**src/rtl/pipe_pkg.sv**
```systemverilog
// Shared types for pipeline-stage handshaking blocks.
package pipe_pkg;

    typedef enum logic [1:0] {
        ST_EMPTY = 2'd0,
        ST_FULL  = 2'd1,
        ST_SKID  = 2'd2
    } skid_state_t;

    function automatic logic [1:0] occupancy(input skid_state_t s);
        logic [1:0] occ;
        case (s)
            ST_FULL: occ = 2'd1;
            ST_SKID: occ = 2'd2;
            default: occ = 2'd0;
        endcase
        return occ;
    endfunction

endpackage

```
**src/rtl/sat_counter.sv**
```systemverilog
// Saturating event counter with synchronous active-low reset; reusable for perf counters.
module sat_counter #(
    parameter int unsigned WIDTH = 16
) (
    input  logic             clk,
    input  logic             rst_n,
    input  logic             i_inc,
    output logic [WIDTH-1:0] o_count
);

    logic [WIDTH-1:0] count_q, count_d;

    always_comb begin
        count_d = count_q;
        if (i_inc && (count_q != {WIDTH{1'b1}})) begin
            count_d = count_q + WIDTH'(1);
        end
    end

    always_ff @(posedge clk) begin
        if (!rst_n) begin
            count_q <= '0;
        end else begin
            count_q <= count_d;
        end
    end

    assign o_count = count_q;

endmodule

```
**src/rtl/pipe_stage_skid.sv**
```systemverilog
// Valid/ready pipeline stage with flush, optional two-entry skid buffer
// (registered upstream ready) and a saturating stall counter.
module pipe_stage_skid
    import pipe_pkg::*;
#(
    parameter int unsigned DATA_WIDTH = 32,
    parameter int unsigned NUM_REG    = 1,
    parameter int unsigned SKID_EN    = 1,
    parameter int unsigned CNT_WIDTH  = 16
) (
    input  logic                          clk,
    input  logic                          rst_n,
    input  logic                          i_flush,
    input  logic                          i_valid,
    output logic                          o_ready,
    input  logic [NUM_REG*DATA_WIDTH-1:0] i_data,
    output logic                          o_valid,
    input  logic                          i_ready,
    output logic [NUM_REG*DATA_WIDTH-1:0] o_data,
    output logic [1:0]                    o_occupancy,
    output logic [CNT_WIDTH-1:0]          o_stall_count
);

    localparam int unsigned PW = NUM_REG * DATA_WIDTH;

    skid_state_t     state_q, state_d;
    logic [PW-1:0]   main_q, main_d;
    logic [PW-1:0]   skid_q;
    logic            in_fire;
    logic            out_fire;

    assign o_valid     = (state_q != ST_EMPTY);
    assign o_occupancy = occupancy(state_q);
    assign o_data      = main_q;
    assign in_fire     = i_valid & o_ready;
    assign out_fire    = o_valid & i_ready;

    generate
        if (SKID_EN != 0) begin : g_skid
            logic          skid_load;
            logic [PW-1:0] skid_d;

            // Ready depends only on registered state, so no comb path from i_ready.
            assign o_ready   = rst_n & (state_q != ST_SKID);
            assign skid_load = !i_flush && (state_q == ST_FULL) && in_fire && !out_fire;
            assign skid_d    = skid_load ? i_data : skid_q;

            always_ff @(posedge clk) begin
                if (!rst_n) begin
                    skid_q <= '0;
                end else begin
                    skid_q <= skid_d;
                end
            end
        end else begin : g_noskid
            assign o_ready = i_ready | (rst_n & ~o_valid);
            assign skid_q  = '0;
        end
    endgenerate

    // Next-state and main-register load; flush overrides every transition.
    always_comb begin
        state_d = state_q;
        main_d  = main_q;
        if (i_flush) begin
            state_d = ST_EMPTY;
        end else begin
            case (state_q)
                ST_EMPTY: begin
                    if (in_fire) begin
                        state_d = ST_FULL;
                        main_d  = i_data;
                    end
                end
                ST_FULL: begin
                    if (in_fire && out_fire) begin
                        main_d = i_data;
                    end else if (in_fire) begin
                        state_d = (SKID_EN != 0) ? ST_SKID : ST_FULL;
                    end else if (out_fire) begin
                        state_d = ST_EMPTY;
                    end
                end
                ST_SKID: begin
                    if (out_fire) begin
                        state_d = ST_FULL;
                        main_d  = skid_q;
                    end
                end
                default: state_d = ST_EMPTY;
            endcase
        end
    end

    always_ff @(posedge clk) begin
        if (!rst_n) begin
            state_q <= ST_EMPTY;
            main_q  <= '0;
        end else begin
            state_q <= state_d;
            main_q  <= main_d;
        end
    end

    sat_counter #(
        .WIDTH(CNT_WIDTH)
    ) u_stall_cnt (
        .clk    (clk),
        .rst_n  (rst_n),
        .i_inc  (o_valid & ~i_ready),
        .o_count(o_stall_count)
    );

endmodule

```
**config.mk**
```make
export PLATFORM = ihp-sg13g2
export DESIGN_NAME = pipe_stage_skid
export DESIGN_NICKNAME = d
export VERILOG_FILES = /design/src/rtl/pipe_pkg.sv /design/src/rtl/sat_counter.sv /design/src/rtl/pipe_stage_skid.sv
export SDC_FILE = /design/constraint.sdc
export NUM_CORES = 1
export LEC_CHECK = 0
export ABC_AREA = 1
export ABC_CLOCK_PERIOD_IN_PS = 1700
export BUFFER_PORTS_ARGS = -buffer_cell sg13g2_buf_2
export CAP_MARGIN = 20
export CORE_UTILIZATION = 35
export CTS_CLUSTER_SIZE = 4
export DETAILED_ROUTE_END_ITERATION = 10
export HOLD_SLACK_MARGIN = 0.08
export PLACE_DENSITY = 0.64
export SYNTH_ARGS = -nofsm -noshare
export SYNTH_HDL_FRONTEND = slang
export SYNTH_SLANG_ARGS = --single-unit
export TNS_END_PERCENT = 30
```
**constraint.sdc**
```tcl
create_clock -name clk -period 1.7 [get_ports clk]
set_input_delay 0.085 -clock clk [delete_from_list [all_inputs] [get_ports clk]]
set_output_delay 0.085 -clock clk [all_outputs]
set_load 0.01 [all_outputs]
```
After elaboration in Yosys (flattened, before gate mapping):

Index checks and enable logic that the tools add are counted.

* latch bits: 0
* bits in registers: 82
* memory bits (writable): 0
* memories kept: 0
* logic and storage cells: 45
* bits in read-only memories: 0

* bitwise gates (word level): 7
* shift operators: 0
* add/sub/neg operators: 1
* mux-type cells: 11
* reductions and logical operators: 13
* eq/ne operators: 9
* magnitude comparators: 0
* multiply operators: 0
* divide/modulo/power cells: 0

Operators by type and width (number)
* 32-bit 2-to-1 mux: 3
* 32-bit one-hot mux with 3 select lines: 1
* 16-bit by 1-bit adder with 16-bit output, second input constant: 1
* 16-bit != test, second input constant: 1
* 2-bit 2-to-1 mux: 5
* 2-bit != test, second input constant: 4
* 2-bit one-hot mux with 3 select lines: 1
* 1-bit logical AND: 5
* 5-bit AND reduction: 1
* 1-bit AND: 4
* 2-bit one-hot mux with 2 select lines: 1
* 4-bit AND reduction: 1
* 3-bit != test, second input constant: 1
* 1-bit NOT: 3
* 3-bit nonzero test: 1
* 2-bit by 1-bit equality test with 1-bit output, second input constant: 1
* 2-bit equality test, second input constant: 1
* 1-bit zero test: 2
* 2-bit zero test: 1
* 2-bit by 1-bit != test with 1-bit output, second input constant: 1
* 2-bit nonzero test: 1
* 2-bit OR reduction: 1

Longest topological paths before layout:

Gate-level depths: netlist (run 1).

* depth after elaboration: 6
* gate-level depth with buffers: 12
* depth with buffers taken out: 11

Hierarchy:

A second synthesis (run 1) with hierarchy kept.

* cells, all modules: 598
* area, all modules: 8155.7 sq um

Modules (own cells, without submodules)
* pipe_stage_skid: seq. area each 3233.3 sq um, cells an instance 481, instances 1, area each 6488.3 sq um
* sat_counter: seq. area each 783.8 sq um, cells an instance 117, instances 1, area each 1667.4 sq um

Worst setup path after synthesis (run 1):

No wires, ideal clock.

* path type: register to register
* start point: register u_stall_cnt.count_q[0] (netlist: u_stall_cnt.o_count[0])
* end point: register u_stall_cnt.count_q[0] (netlist: u_stall_cnt.o_count[0])
* cell stages (with the launch flop): 12
* library setup time: 0.119 ns
* slack: 0.250 ns
* period minus slack after synthesis: 1.450 ns
* required time: 1.581 ns
* data arrival time: 1.331 ns
* buffers on the path: 2
* cells stage by stage: dfrbpq_1 -> nand2_2 -> nor3_2 -> nand4_1 -> nor3_2 -> nand3_1 -> nor3_2 -> nand3_1 -> buf_4 -> buf_4 -> a21oi_1 -> nor2_1

* longest elaborated chain between the ends: 2

RTL lines
* start, declared: RTL line sat_counter.sv:11 `logic [WIDTH-1:0] count_q, count_d;`
* start signal, assigned: RTL line sat_counter.sv:24 `count_q <= count_d;`
* branches (longest 2 deep; another with 16-bit by 1-bit adder with 16-bit output)

Parallel ways; which one is timed is not known.
A chain may end at the register's enable or synchronous reset.

Worst setup path after layout (run 1):

* start point: register u_stall_cnt.count_q[1] (netlist: u_stall_cnt.o_count[1])
* end point: register u_stall_cnt.count_q[9] (netlist: u_stall_cnt.o_count[9])

Same word-level chain as after synthesis.

==> results of run 1 <==
registers in the layout, indices dropped and copies added, names as in the netlist:
| name | flops |
|---|---|
| o_data | 32 |
| skid_q | 32 |
| state_q | 2 |
| u_stall_cnt.o_count | 16 |
logic make-up after synthesis:
kind of cell           count (synthesis)  share of synthesized area (%)
AND/OR/NAND/NOR                      103                           11.8
XOR/XNOR                               4                          0.816
buffers and inverters                 84                           7.45
flip-flops                            82                           56.5
AO/OA/AOI/OAI                        183                           23.3
other                                  1                          0.102
area by class of cell:
| cell class | instances | area, µm² |
|---|---|---|
| clock buffers | 17 | 749 |
| clock inverters | 14 | 76.2 |
| fillers | 1165 | 9620 |
| inverters | 53 | 288 |
| multi-input cells | 290 | 2560 |
| flip-flops and latches | 82 | 4020 |
| tie cells | 82 | 595 |
| repair buffers | 192 | 1970 |
layout by cell type, fill, tap and decap left out:
cell	instances
nand2b_1	1
nand4_1	1
inv_1	67
buf_16	16
buf_4	1
and2_1	2
nor2_1	49
dlygate4sd3_1	37
nand3_1	13
a21oi_1	117
nor2b_1	3
and3_1	1
buf_1	60
nor3_1	3
nor3_2	4
nand2_2	2
tiehi	82
buf_2	90
buf_8	5
nand2_1	24
xnor2_1	4
dfrbpq_1	79
o21ai_1	66
dfrbpq_2	3
metal layers:
layer	up-vias	share of wire (%)	track usage (%)
Metal4	0	1.4	0
Metal3	56	44	10.2
Metal5	-	0	0
Metal1	2039	-	-
Metal2	1624	55	16.0
synth_stat cells:
cell        n
a21oi_1   117
dfrbpq_1   82
o21ai_1    66
inv_1      53
nor2_1     49
buf_1      28
nand2_1    24
nand3_1    13
nor3_2      4
xnor2_1     4
nor2b_1     3
nor3_1      3
and2_1      2
buf_4       2
nand2_2     2
and3_1      1
buf_2       1
nand2b_1    1
nand4_1     1
tiehi       1
final timing paths:
kind,start,end,slack (ns)
worst min register to register,skid_q[28]$_SDFFE_PN0P_,skid_q[28]$_SDFFE_PN0P_,0.29
worst min-delay path,i_valid,state_q[0]$_SDFFE_PP0P_,0.10
worst max register to register,u_stall_cnt.o_count[1]$_SDFFE_PN0P_,u_stall_cnt.o_count[9]$_SDFFE_PN0P_,0.07
worst max-delay path,u_stall_cnt.o_count[1]$_SDFFE_PN0P_,u_stall_cnt.o_count[9]$_SDFFE_PN0P_,0.07
per-stage QoR:
stage,hold slack (ns),cell area [µm²],instances
4_1_cts,0.0807,10200,722
3_5_place_dp,0.284,8730,654
2_1_floorplan,0.203,7700,538
5_1_grt,0.129,10300,730
3_3_place_gp,0.279,8730,654
6_report,0.103,10300,730
power groups by stage:
stage / combinational [mW] / clock, mW / sequential [mW]
5_1_grt: 0.291 / 2.21 / 2.69
2_1_floorplan: 0.0968 / 0 / 2.72
4_1_cts: 0.259 / 2.12 / 2.69
6_report: 0.261 / 2.08 / 2.69
3_3_place_gp: 0.204 / 0 / 2.71
3_5_place_dp: 0.207 / 0 / 2.71
repair_timing:
action / CTS / global route
resized for setup: 0 / 6
hold endpoints to repair: 68 / 0
hold buffers: 37 / 0
setup buffers: 0 / 8
endpoints found under the setup margin: 0 / 11
tightest hold or removal path, cell delays in order:
cell and delay, ns:
buf_2 0.06, nand2_1 0.03, nand2_1 0.06, inv_1 0.06, a21oi_1 0.06
==> results.py, run 1 <==
metrics = {
    "run_status": {
        "status": "complete, but fails checks",
        "violations": "max-fanout violations",
    },
    "global_routing": {
        "grt_pass1_vias": 3812,
        "grt-ovfl-total": 0,
        "grt_pass1_wl_mm": 23.0,
        "antenna_found_initial": 0,
        "grtUsageTotal_pct": 6.39,
        "grt_start_max_net_pins": 17,
    },
    "clock_network": {
        "clock_latency_ns": 0.29,
        "cts.reportedPaths.clkPinSlew_ns": 0.03,
        "root_buffer": "buf_8",
        "cts_tree": "built",
        "cts_made_buffers": 17,
        "htreeDepth": 4,
        "cts_sinks": 82,
        "cts_buffer_depth": 2,
    },
    "timing": {
        "drv_fanout": 1,
        "fin_skew_ns": 0.00500,
        "tightest_slew_ns": 0.182,
        "setup_viol": 0,
        "slew_viol_final": 0,
        "slew_headroom_pct": 92.7,
        "layout_setup_ws_ns": 0.0656,
        "tns_ns": 0,
        "rsz0062_at_grt": "yes",
        "fin_crit_ns": 1.63,
        "fmax_mhz": 612,
        "post-route-period-util_pct": 96.1,
        "hold_viol_final": 0,
    },
    "setup_path": {
        "critical_path.top_delay_family": "simple AND/OR/NAND/NOR gates",
        "cpMaxStageDelayCell": "dfrbpq_2",
        "r2r_cells": 13,
        "cp-start-kind": "flop",
        "end_kind": "flop",
        "path_max_fanout": 7,
        "critPathBufInv": 3,
        "cp.depth": 13,
        "crit_chain": "nand2_2 -> nor3_2 -> nand4_1 -> nor3_2 -> nand3_1 -> nor3_2 -> nand3_1 -> buf_4 -> buf_8 -> buf_2 -> nand3_1 -> nand2_1 -> nor2_1",
        "max_stage_delay_ns": 0.20,
        "cp.required_ns": 1.87,
        "crit_type": "reg2reg",
        "cp.arrival_ns": 1.81,
    },
    "routing": {
        "wl_metal4_um": 204,
        "initialDrtViolationCount": 158,
        "dr.pass1.iters": 4,
        "wl_metal2_mm": 7.99,
        "antenna_left": 0,
        "via_count": 3719,
        "wl_metal3_mm": 6.39,
        "routed_wl_mm": 14.6,
        "vias_per_cell": 5.09,
        "route.detailed.drc": 0,
        "wire_per_inst_um": 20.0,
    },
    "yosys": {
        "synthCells": 457,
        "synth_top_area_share_pct": 56.5,
        "synth_cell_types": 20,
        "synth_area_leaders": "dfrbpq_1, a21oi_1, o21ai_1",
        "synth-seq-cells": 82,
        "synth_largest_area_cell": "dfrbpq_1",
        "ys_warn_count": 1,
        "synthesis.area_um2": 7110,
        "ys_seq_area_share_pct": 56.5,
        "syn_avg_cell_area_um2": 15.6,
    },
    "place": {
        "dp_hpwl_mm": 11.0,
        "portBuffers": 88,
        "globalplace.congestion": 0.507,
        "pre_cts_slack_ns": 0.0358,
    },
    "pwr": {
        "p_total_mw": 5.03,
        "p_comb_share_pct": 5.2,
        "peakVddDrop_uv": 7870,
        "p_int_mw": 4.23,
        "swShare_pct": 15.8,
        "power.net_switching_mw": 0.793,
        "seqPwrFrac_pct": 53.5,
        "leakagePower_nw": 661,
        "power.share.clock_pct": 41.3,
        "powerDensity_nw_per_um2": 490,
    },
    "floorplanning": {
        "rows": 37,
        "die_height_um": 178,
        "dieWidth_um": 178,
        "tapCellCount": 0,
        "start_util_pct": 35.8,
        "fp.dieArea_um2": 31500,
        "io-pin-count": 89,
        "core_um2": 19900,
    },
    "layout": {
        "drive_gt1_share_pct": 16.6,
        "nets": 755,
        "area_delta_synth_final_pct": 44.2,
        "antenna_cells": 0,
        "final_util_pct": 51.6,
    },
    "hold_path": {
        "hold_class": "in2reg",
        "hold_path_depth": 5,
    },
    "job": {
        "maxCapViolations": 0,
    },
}
(Power assumes the default switching activity.)
==> inputs of run 2 (changes only) <==
--- a/config.mk
+++ b/config.mk
@@ -13,8 +13,9 @@
 export CTS_CLUSTER_SIZE = 4
 export DETAILED_ROUTE_END_ITERATION = 10
 export HOLD_SLACK_MARGIN = 0.08
-export PLACE_DENSITY = 0.64
+export PLACE_DENSITY = 0.63
 export SYNTH_ARGS = -nofsm -noshare
 export SYNTH_HDL_FRONTEND = slang
+export SYNTH_HIERARCHICAL = 1
 export SYNTH_SLANG_ARGS = --single-unit
 export TNS_END_PERCENT = 30
==> run 2 against run 1 <==
Compared with the run above:
- the run still ends with max-fanout violations unresolved
- worst setup slack better by 0.043 ns
- die area is 12% higher
- count of clock-buffer cells in the layout stayed put
- sequential share of layout area is 2.6 points lower
- largest cell class unchanged
- global-route usage is 0.29 points lower
- routed wire length is 7.6% higher
- via count is 8.7% higher
- register-to-register slack better by 0.04 ns
- clock skew hardly changed
==> results.py, run 2 <==
metrics = {
    "run_status": {
        "status": "complete, but fails checks",
        "violations": "max-fanout violations",
    },
    "timing": {
        "tightest_slew_ns": 0.209,
        "post-route-period-util_pct": 93.6,
        "drv_fanout": 1,
        "tns_ns": 0,
        "fin_crit_ns": 1.59,
        "slew_viol_final": 0,
        "hold_viol_final": 0,
        "layout_setup_ws_ns": 0.108,
        "slew_headroom_pct": 91.6,
        "fin_skew_ns": 0.00506,
        "setup_viol": 0,
        "fmax_mhz": 628,
    },
    "place": {
        "globalplace.congestion": 0.497,
        "dp_hpwl_mm": 12.0,
        "dpl.cell_count": 794,
        "portBuffers": 88,
        "pre_cts_slack_ns": 0.151,
    },
    "routing": {
        "vias_per_cell": 4.72,
        "route.detailed.drc": 0,
        "via_count": 4041,
        "dr.pass1.iters": 4,
        "initialDrtViolationCount": 143,
        "routed_wl_mm": 15.7,
        "antenna_left": 0,
        "wire_per_inst_um": 18.3,
    },
    "yosys": {
        "ys_seq_area_share_pct": 49.3,
        "synth-main-ff-cell": "dfrbpq_1",
        "synthesis.area_um2": 8160,
        "synth_top_area_share_pct": 49.3,
        "yosysMostFrequentCell": "nor2_1",
        "synth-seq-cells": 82,
        "syn_avg_cell_area_um2": 13.6,
        "synthCells": 598,
        "synth_area_leaders": "dfrbpq_1, nor2_1, nand2_1",
        "ys_warn_count": 4,
        "ys_top_cells_by_count": "nor2_1, nand2_1, dfrbpq_1, inv_1, nand3_1",
        "synth_cell_types": 24,
        "synth_largest_area_cell": "dfrbpq_1",
    },
    "setup_path": {
        "cp-start-kind": "flop",
        "max_stage_delay_ns": 0.23,
        "cpMaxStageDelayCell": "dfrbpq_1",
        "cp.required_ns": 1.88,
        "r2r-start": "u_stall_cnt/o_count[0]$_SDFFE_PN0P_",
        "end_kind": "flop",
        "crit_type": "reg2reg",
        "critPathBufInv": 2,
        "crit_chain": "nand2_2 -> nor3_2 -> nand4_1 -> nor3_2 -> nand3_1 -> nor3_2 -> nand3_1 -> buf_1 -> buf_1 -> nand3_1 -> nand2_1 -> nor2_1",
        "cp.arrival_ns": 1.77,
        "crit_start": "u_stall_cnt/o_count[0]$_SDFFE_PN0P_",
        "critical_path.top_delay_family": "simple AND/OR/NAND/NOR gates",
        "path_max_fanout": 5,
    },
    "hold_path": {
        "hp-start": "i_data[25]",
        "hold_class": "in2reg",
    },
    "floorplanning": {
        "rows": 40,
        "die_height_um": 188,
        "dieWidth_um": 188,
        "core_um2": 23000,
        "fp.dieArea_um2": 35200,
        "io-pin-count": 89,
        "tapCellCount": 0,
        "start_util_pct": 35.4,
    },
    "layout": {
        "antenna_cells": 0,
        "stdcell_count": 857,
        "layout_commonest_cell": "nor2_1",
        "nets": 882,
        "final_util_pct": 47.7,
        "area_delta_synth_final_pct": 34.5,
        "drive_gt1_share_pct": 14.0,
        "mostFrequentLayoutCells": "nor2_1, nand2_1, buf_2",
    },
    "pwr": {
        "powerDensity_nw_per_um2": 465,
        "peakVddDrop_uv": 26500,
        "p_total_mw": 5.10,
        "leakagePower_nw": 800,
    },
    "global_routing": {
        "antenna_found_initial": 0,
        "grt_pass1_vias": 4164,
        "grt_start_max_net_pins": 17,
        "grt-ovfl-total": 0,
        "grt_pass1_wl_mm": 24.8,
        "grtUsageTotal_pct": 6.10,
    },
    "clock_network": {
        "cts.reportedPaths.clkPinSlew_ns": 0.03,
        "htreeDepth": 4,
        "cts_tree": "built",
        "cts_sinks": 82,
        "cts_made_buffers": 17,
        "root_buffer": "buf_8",
        "cts_buffer_depth": 2,
        "clock_latency_ns": 0.30,
    },
    "job": {
        "maxCapViolations": 0,
    },
}
## run 2: cell types whose count changed in the layout (fill, tap and decap cells not counted), moves of 27 or more
cell | before | now
nand2_1 | 24 | 131
a21oi_1 | 117 | 14
nor2_1 | 49 | 146
o21ai_1 | 66 | 32
nand2b_1 | 1 | 34
nand3_1 | 13 | 40
## run 2: cells by family after synthesis
kind of cell           share of synthesized area (%)
XOR/XNOR                                       0.712
AND/OR/NAND/NOR                                 36.5
flip-flops                                      49.3
buffers and inverters                           8.25
AO/OA/AOI/OAI                                   5.12
other                                          0.178
## run 2: timing repair
action / CTS / global route
hold buffers: 31 / 0
endpoints found under the hold margin: 55 / 0
setup buffers: 0 / 1
resized for setup: 0 / 0
endpoints found under the setup margin: 0 / 2
## run 2: where the power goes
part	total (mW)	internal, mW	switching (mW)
combinational	0.319	0.153	0.166
clock	2.09	1.43	0.654
sequential	2.69	2.68	0.0162
total	5.10	4.26	0.836
## run 2: path summary, 6_finish.rpt
kind	to	slack, ns	cells after the start
worst max-delay path	u_stall_cnt/o_count[0]$_SDFFE_PN0P_	0.11	12
worst min register to register	skid_q[7]$_SDFFE_PN0P_	0.30	2
worst max register to register	u_stall_cnt/o_count[0]$_SDFFE_PN0P_	0.11	12
worst min-delay path	skid_q[25]$_SDFFE_PN0P_	0.08	5
## run 2: metrics by stage
| step | hold slack, ns | cell area, µm² |
|---|---|---|
| after floorplan | 0.146 | 8740 |
| after global placement | 0.250 | 9630 |
| after detailed placement | 0.253 | 9630 |
| after CTS | 0.0819 | 11000 |
| after global routing | 0.0978 | 11000 |
| final | 0.0845 | 11000 |
## run 2: area by class of cell
cell class	count	area (µm²)
flip-flops and latches	82	4020
repair buffers	182	1790
tie cells	82	595
inverters	53	292
clock buffers	17	749
fillers	1441	12000
clock inverters	14	76.2
multi-input cells	427	3450
## run 2: layer usage
| metal | global-route usage [%] | up-vias | wire length [µm] |
|---|---|---|---|
| Metal1 | - | 2338 | - |
| Metal3 | 9.26 | 19 | 6450 |
| Metal2 | 15.9 | 1684 | 9100 |
| Metal5 | 0 | - | 0 |
| Metal4 | 0 | 0 | 136 |
## run 2: worst register-to-register path, stage by stage, from the launching register on
cell and delay, ns:
dfrbpq_1 0.23, nand2_2 0.09, nor3_2 0.10, nand4_1 0.16
nor3_2 0.11, nand3_1 0.13, nor3_2 0.11, nand3_1 0.13
buf_1 0.13, buf_1 0.12, nand3_1 0.06, nand2_1 0.06
nor2_1 0.05
==> inputs of run 3 (changes only) <==
--- a/config.mk
+++ b/config.mk
@@ -9,11 +9,11 @@
 export ABC_CLOCK_PERIOD_IN_PS = 1700
 export BUFFER_PORTS_ARGS = -buffer_cell sg13g2_buf_2
 export CAP_MARGIN = 20
-export CORE_UTILIZATION = 35
+export CORE_UTILIZATION = 56
 export CTS_CLUSTER_SIZE = 4
 export DETAILED_ROUTE_END_ITERATION = 10
 export HOLD_SLACK_MARGIN = 0.08
-export PLACE_DENSITY = 0.63
+export PLACE_DENSITY = 0.9
 export SYNTH_ARGS = -nofsm -noshare
 export SYNTH_HDL_FRONTEND = slang
 export SYNTH_HIERARCHICAL = 1
==> run 3 against run 2 <==
Compared with the run above:
- clock power fell by 38%
- power fell by 15%
- non-clock buffer count up 5
- sequential power hardly changed
- critical path type unchanged
- the run ends with max-fanout violations, negative setup slack unresolved
- routed wire length increased by 12%
- largest power group unchanged
- core utilization is 29 points higher
- final area decreased by 2.3%
- first-iteration DRC count is 140% higher
- clock skew grew 0.00092 ns
- critical path depth stayed put
==> results.py, run 3 (same netlist as run 2, synthesis figures left out) <==
metrics = {
    "run_status": {
        "status": "complete, but fails checks",
        "violations": "max-fanout violations, negative setup slack",
    },
    "floorplanning": {
        "tapCellCount": 0,
        "rows": 31,
        "io-pin-count": 89,
        "dieWidth_um": 156,
        "fp.dieArea_um2": 24200,
        "core_um2": 14100,
        "die_height_um": 156,
        "start_util_pct": 58.0,
    },
    "routing": {
        "wl_metal2_mm": 9.64,
        "vias_per_cell": 5.37,
        "antenna_left": 0,
        "initialDrtViolationCount": 348,
        "wl_metal4_mm": 1.06,
        "routed_wl_mm": 17.6,
        "route.detailed.drc": 0,
        "wl_metal3_mm": 6.91,
        "dr.pass1.iters": 5,
        "via_count": 4629,
        "wire_per_inst_um": 20.4,
    },
    "clock_network": {
        "cts_made_buffers": 17,
        "root_buffer": "buf_4",
        "htreeDepth": 4,
        "cts_buffer_depth": 2,
        "clock_latency_ns": 0.34,
        "cts_tree": "built",
        "cts_sinks": 82,
        "cts.reportedPaths.clkPinSlew_ns": 0.04,
    },
    "global_routing": {
        "grt-ovfl-total": 0,
        "grt_pass1_vias": 4415,
        "grtUsageTotal_pct": 9.86,
        "grt_pass1_wl_mm": 27.8,
        "antenna_found_initial": 0,
        "grt_start_max_net_pins": 17,
    },
    "place": {
        "portBuffers": 88,
        "dp_hpwl_mm": 12.3,
        "globalplace.congestion": 0.501,
    },
    "setup_path": {
        "cp-start-kind": "flop",
        "crit_type": "reg2reg",
        "cp.arrival_ns": 1.94,
        "cp.required_ns": 1.92,
        "path_max_fanout": 6,
        "crit_chain": "nand2_2 -> nor3_2 -> nand4_1 -> nor3_2 -> nand3_1 -> nor3_2 -> nand3_1 -> nand2_2 -> buf_1 -> nand2_1 -> nand2_1 -> nor2_1",
        "max_stage_delay_ns": 0.20,
        "end_kind": "flop",
        "cp_common_cell": "nor3_2",
        "cpMaxStageDelayCell": "dfrbpq_2",
    },
    "pwr": {
        "p_total_mw": 4.31,
        "powerDensity_nw_per_um2": 402,
        "peakVddDrop_uv": 10200,
        "leakagePower_nw": 278,
    },
    "timing": {
        "tightest_slew_ns": 0.233,
        "slew_viol_final": 0,
        "post-route-period-util_pct": 101,
        "hold_ws_ns": 0.0969,
        "drv_fanout": 1,
        "slew_headroom_pct": 90.7,
        "hold_viol_final": 0,
        "fmax_mhz": 582,
        "fin_crit_ns": 1.72,
        "setup_viol": 5,
        "fin_skew_ns": 0.00598,
        "layout_setup_ws_ns": -0.0180,
    },
    "hold_path": {
        "hold_class": "in2reg",
    },
    "layout": {
        "fillCellCount": 608,
        "final_util_pct": 76.2,
        "antenna_cells": 0,
        "area_delta_synth_final_pct": 31.4,
        "mostFrequentLayoutCells": "nor2_1, nand2_1, buf_2",
        "drive_gt1_share_pct": 14.7,
        "layout_commonest_cell": "nor2_1",
        "nets": 887,
    },
    "job": {
        "maxCapViolations": 0,
    },
}
-- run 3: cell types whose count changed in the layout (fill, tap and decap cells not counted), moves of 3 or more --
cell           previous run  this run
buf_4                     1         4
dfrbpq_2                  0         3
buf_16                   16         0
dfrbpq_1                 82        79
dlygate4sd3_1            31        35
buf_8                     2        17
-- run 3: area by class of cell --
class                      instances  area (µm²)  share of cell area [%]
tie                               82         595                    5.55
clock buffer                      17         392                    3.66
timing repair buffer             187        1880                    17.5
clock inverter                    14        76.2                   0.711
inverter                          53         292                    2.73
multi-input combinational        427        3460                    32.3
sequential                        82        4020                    37.5
-- run 3: power breakdown --
group	internal [mW]	switching, mW	total, mW
Sequential	2.67	0.0164	2.69
Combinational	0.158	0.179	0.337
Clock	0.735	0.551	1.29
-- run 3: final timing paths --
path                                                     startpoint                             endpoint  slack [ns]  cells past startpoint
worst min-delay path                                        i_ready              state_q[0]$_SDFFE_PP0P_         0.1                      5
worst min register to register              skid_q[31]$_SDFFE_PN0P_              skid_q[31]$_SDFFE_PN0P_        0.31                      2
worst max register to register  u_stall_cnt/o_count[1]$_SDFFE_PN0P_  u_stall_cnt/o_count[1]$_SDFFE_PN0P_       -0.02                     12
worst max-delay path            u_stall_cnt/o_count[1]$_SDFFE_PN0P_  u_stall_cnt/o_count[1]$_SDFFE_PN0P_       -0.02                     12
-- run 3: worst max-delay path: cells and delay by family, from the launching register on --
kind          cells  cell delay (ns)
simple gates     11             1.27
flops             1             0.20
buf+inv           1             0.15
-- run 3: metal layers --
layer / up-vias / global-route usage (%) / share of wire [%]
Metal3: 213 / 13.4 / 39
Metal1: 2349 / - / -
Metal2: 2067 / 27.3 / 55
Metal4: 0 / 0.377 / 6.0
Metal5: - / 0 / 0
-- run 3: metrics by stage --
stage | setup TNS (ns) | std cells | area, µm² | setup WS, ns
after floorplan | 0 | 678 | 8740 | 0.295
after global placement | 0 | 787 | 9570 | 0.127
after detailed placement | 0 | 787 | 9570 | 0.0419
after CTS | 0 | 854 | 10600 | 0.0440
after global routing | -0.751 | 862 | 10700 | -0.0891
final | -0.0331 | 862 | 10700 | -0.0180
-- run 3: repair_timing --
| action | CTS | global route |
|---|---|---|
| hold buffers | 35 | 0 |
| setup buffers | 1 | 8 |
| pin swaps | 0 | 5 |
| gates resized for setup | 0 | 10 |
| endpoints found under the hold margin | 70 | 0 |
| setup endpoints to repair | 6 | 9 |
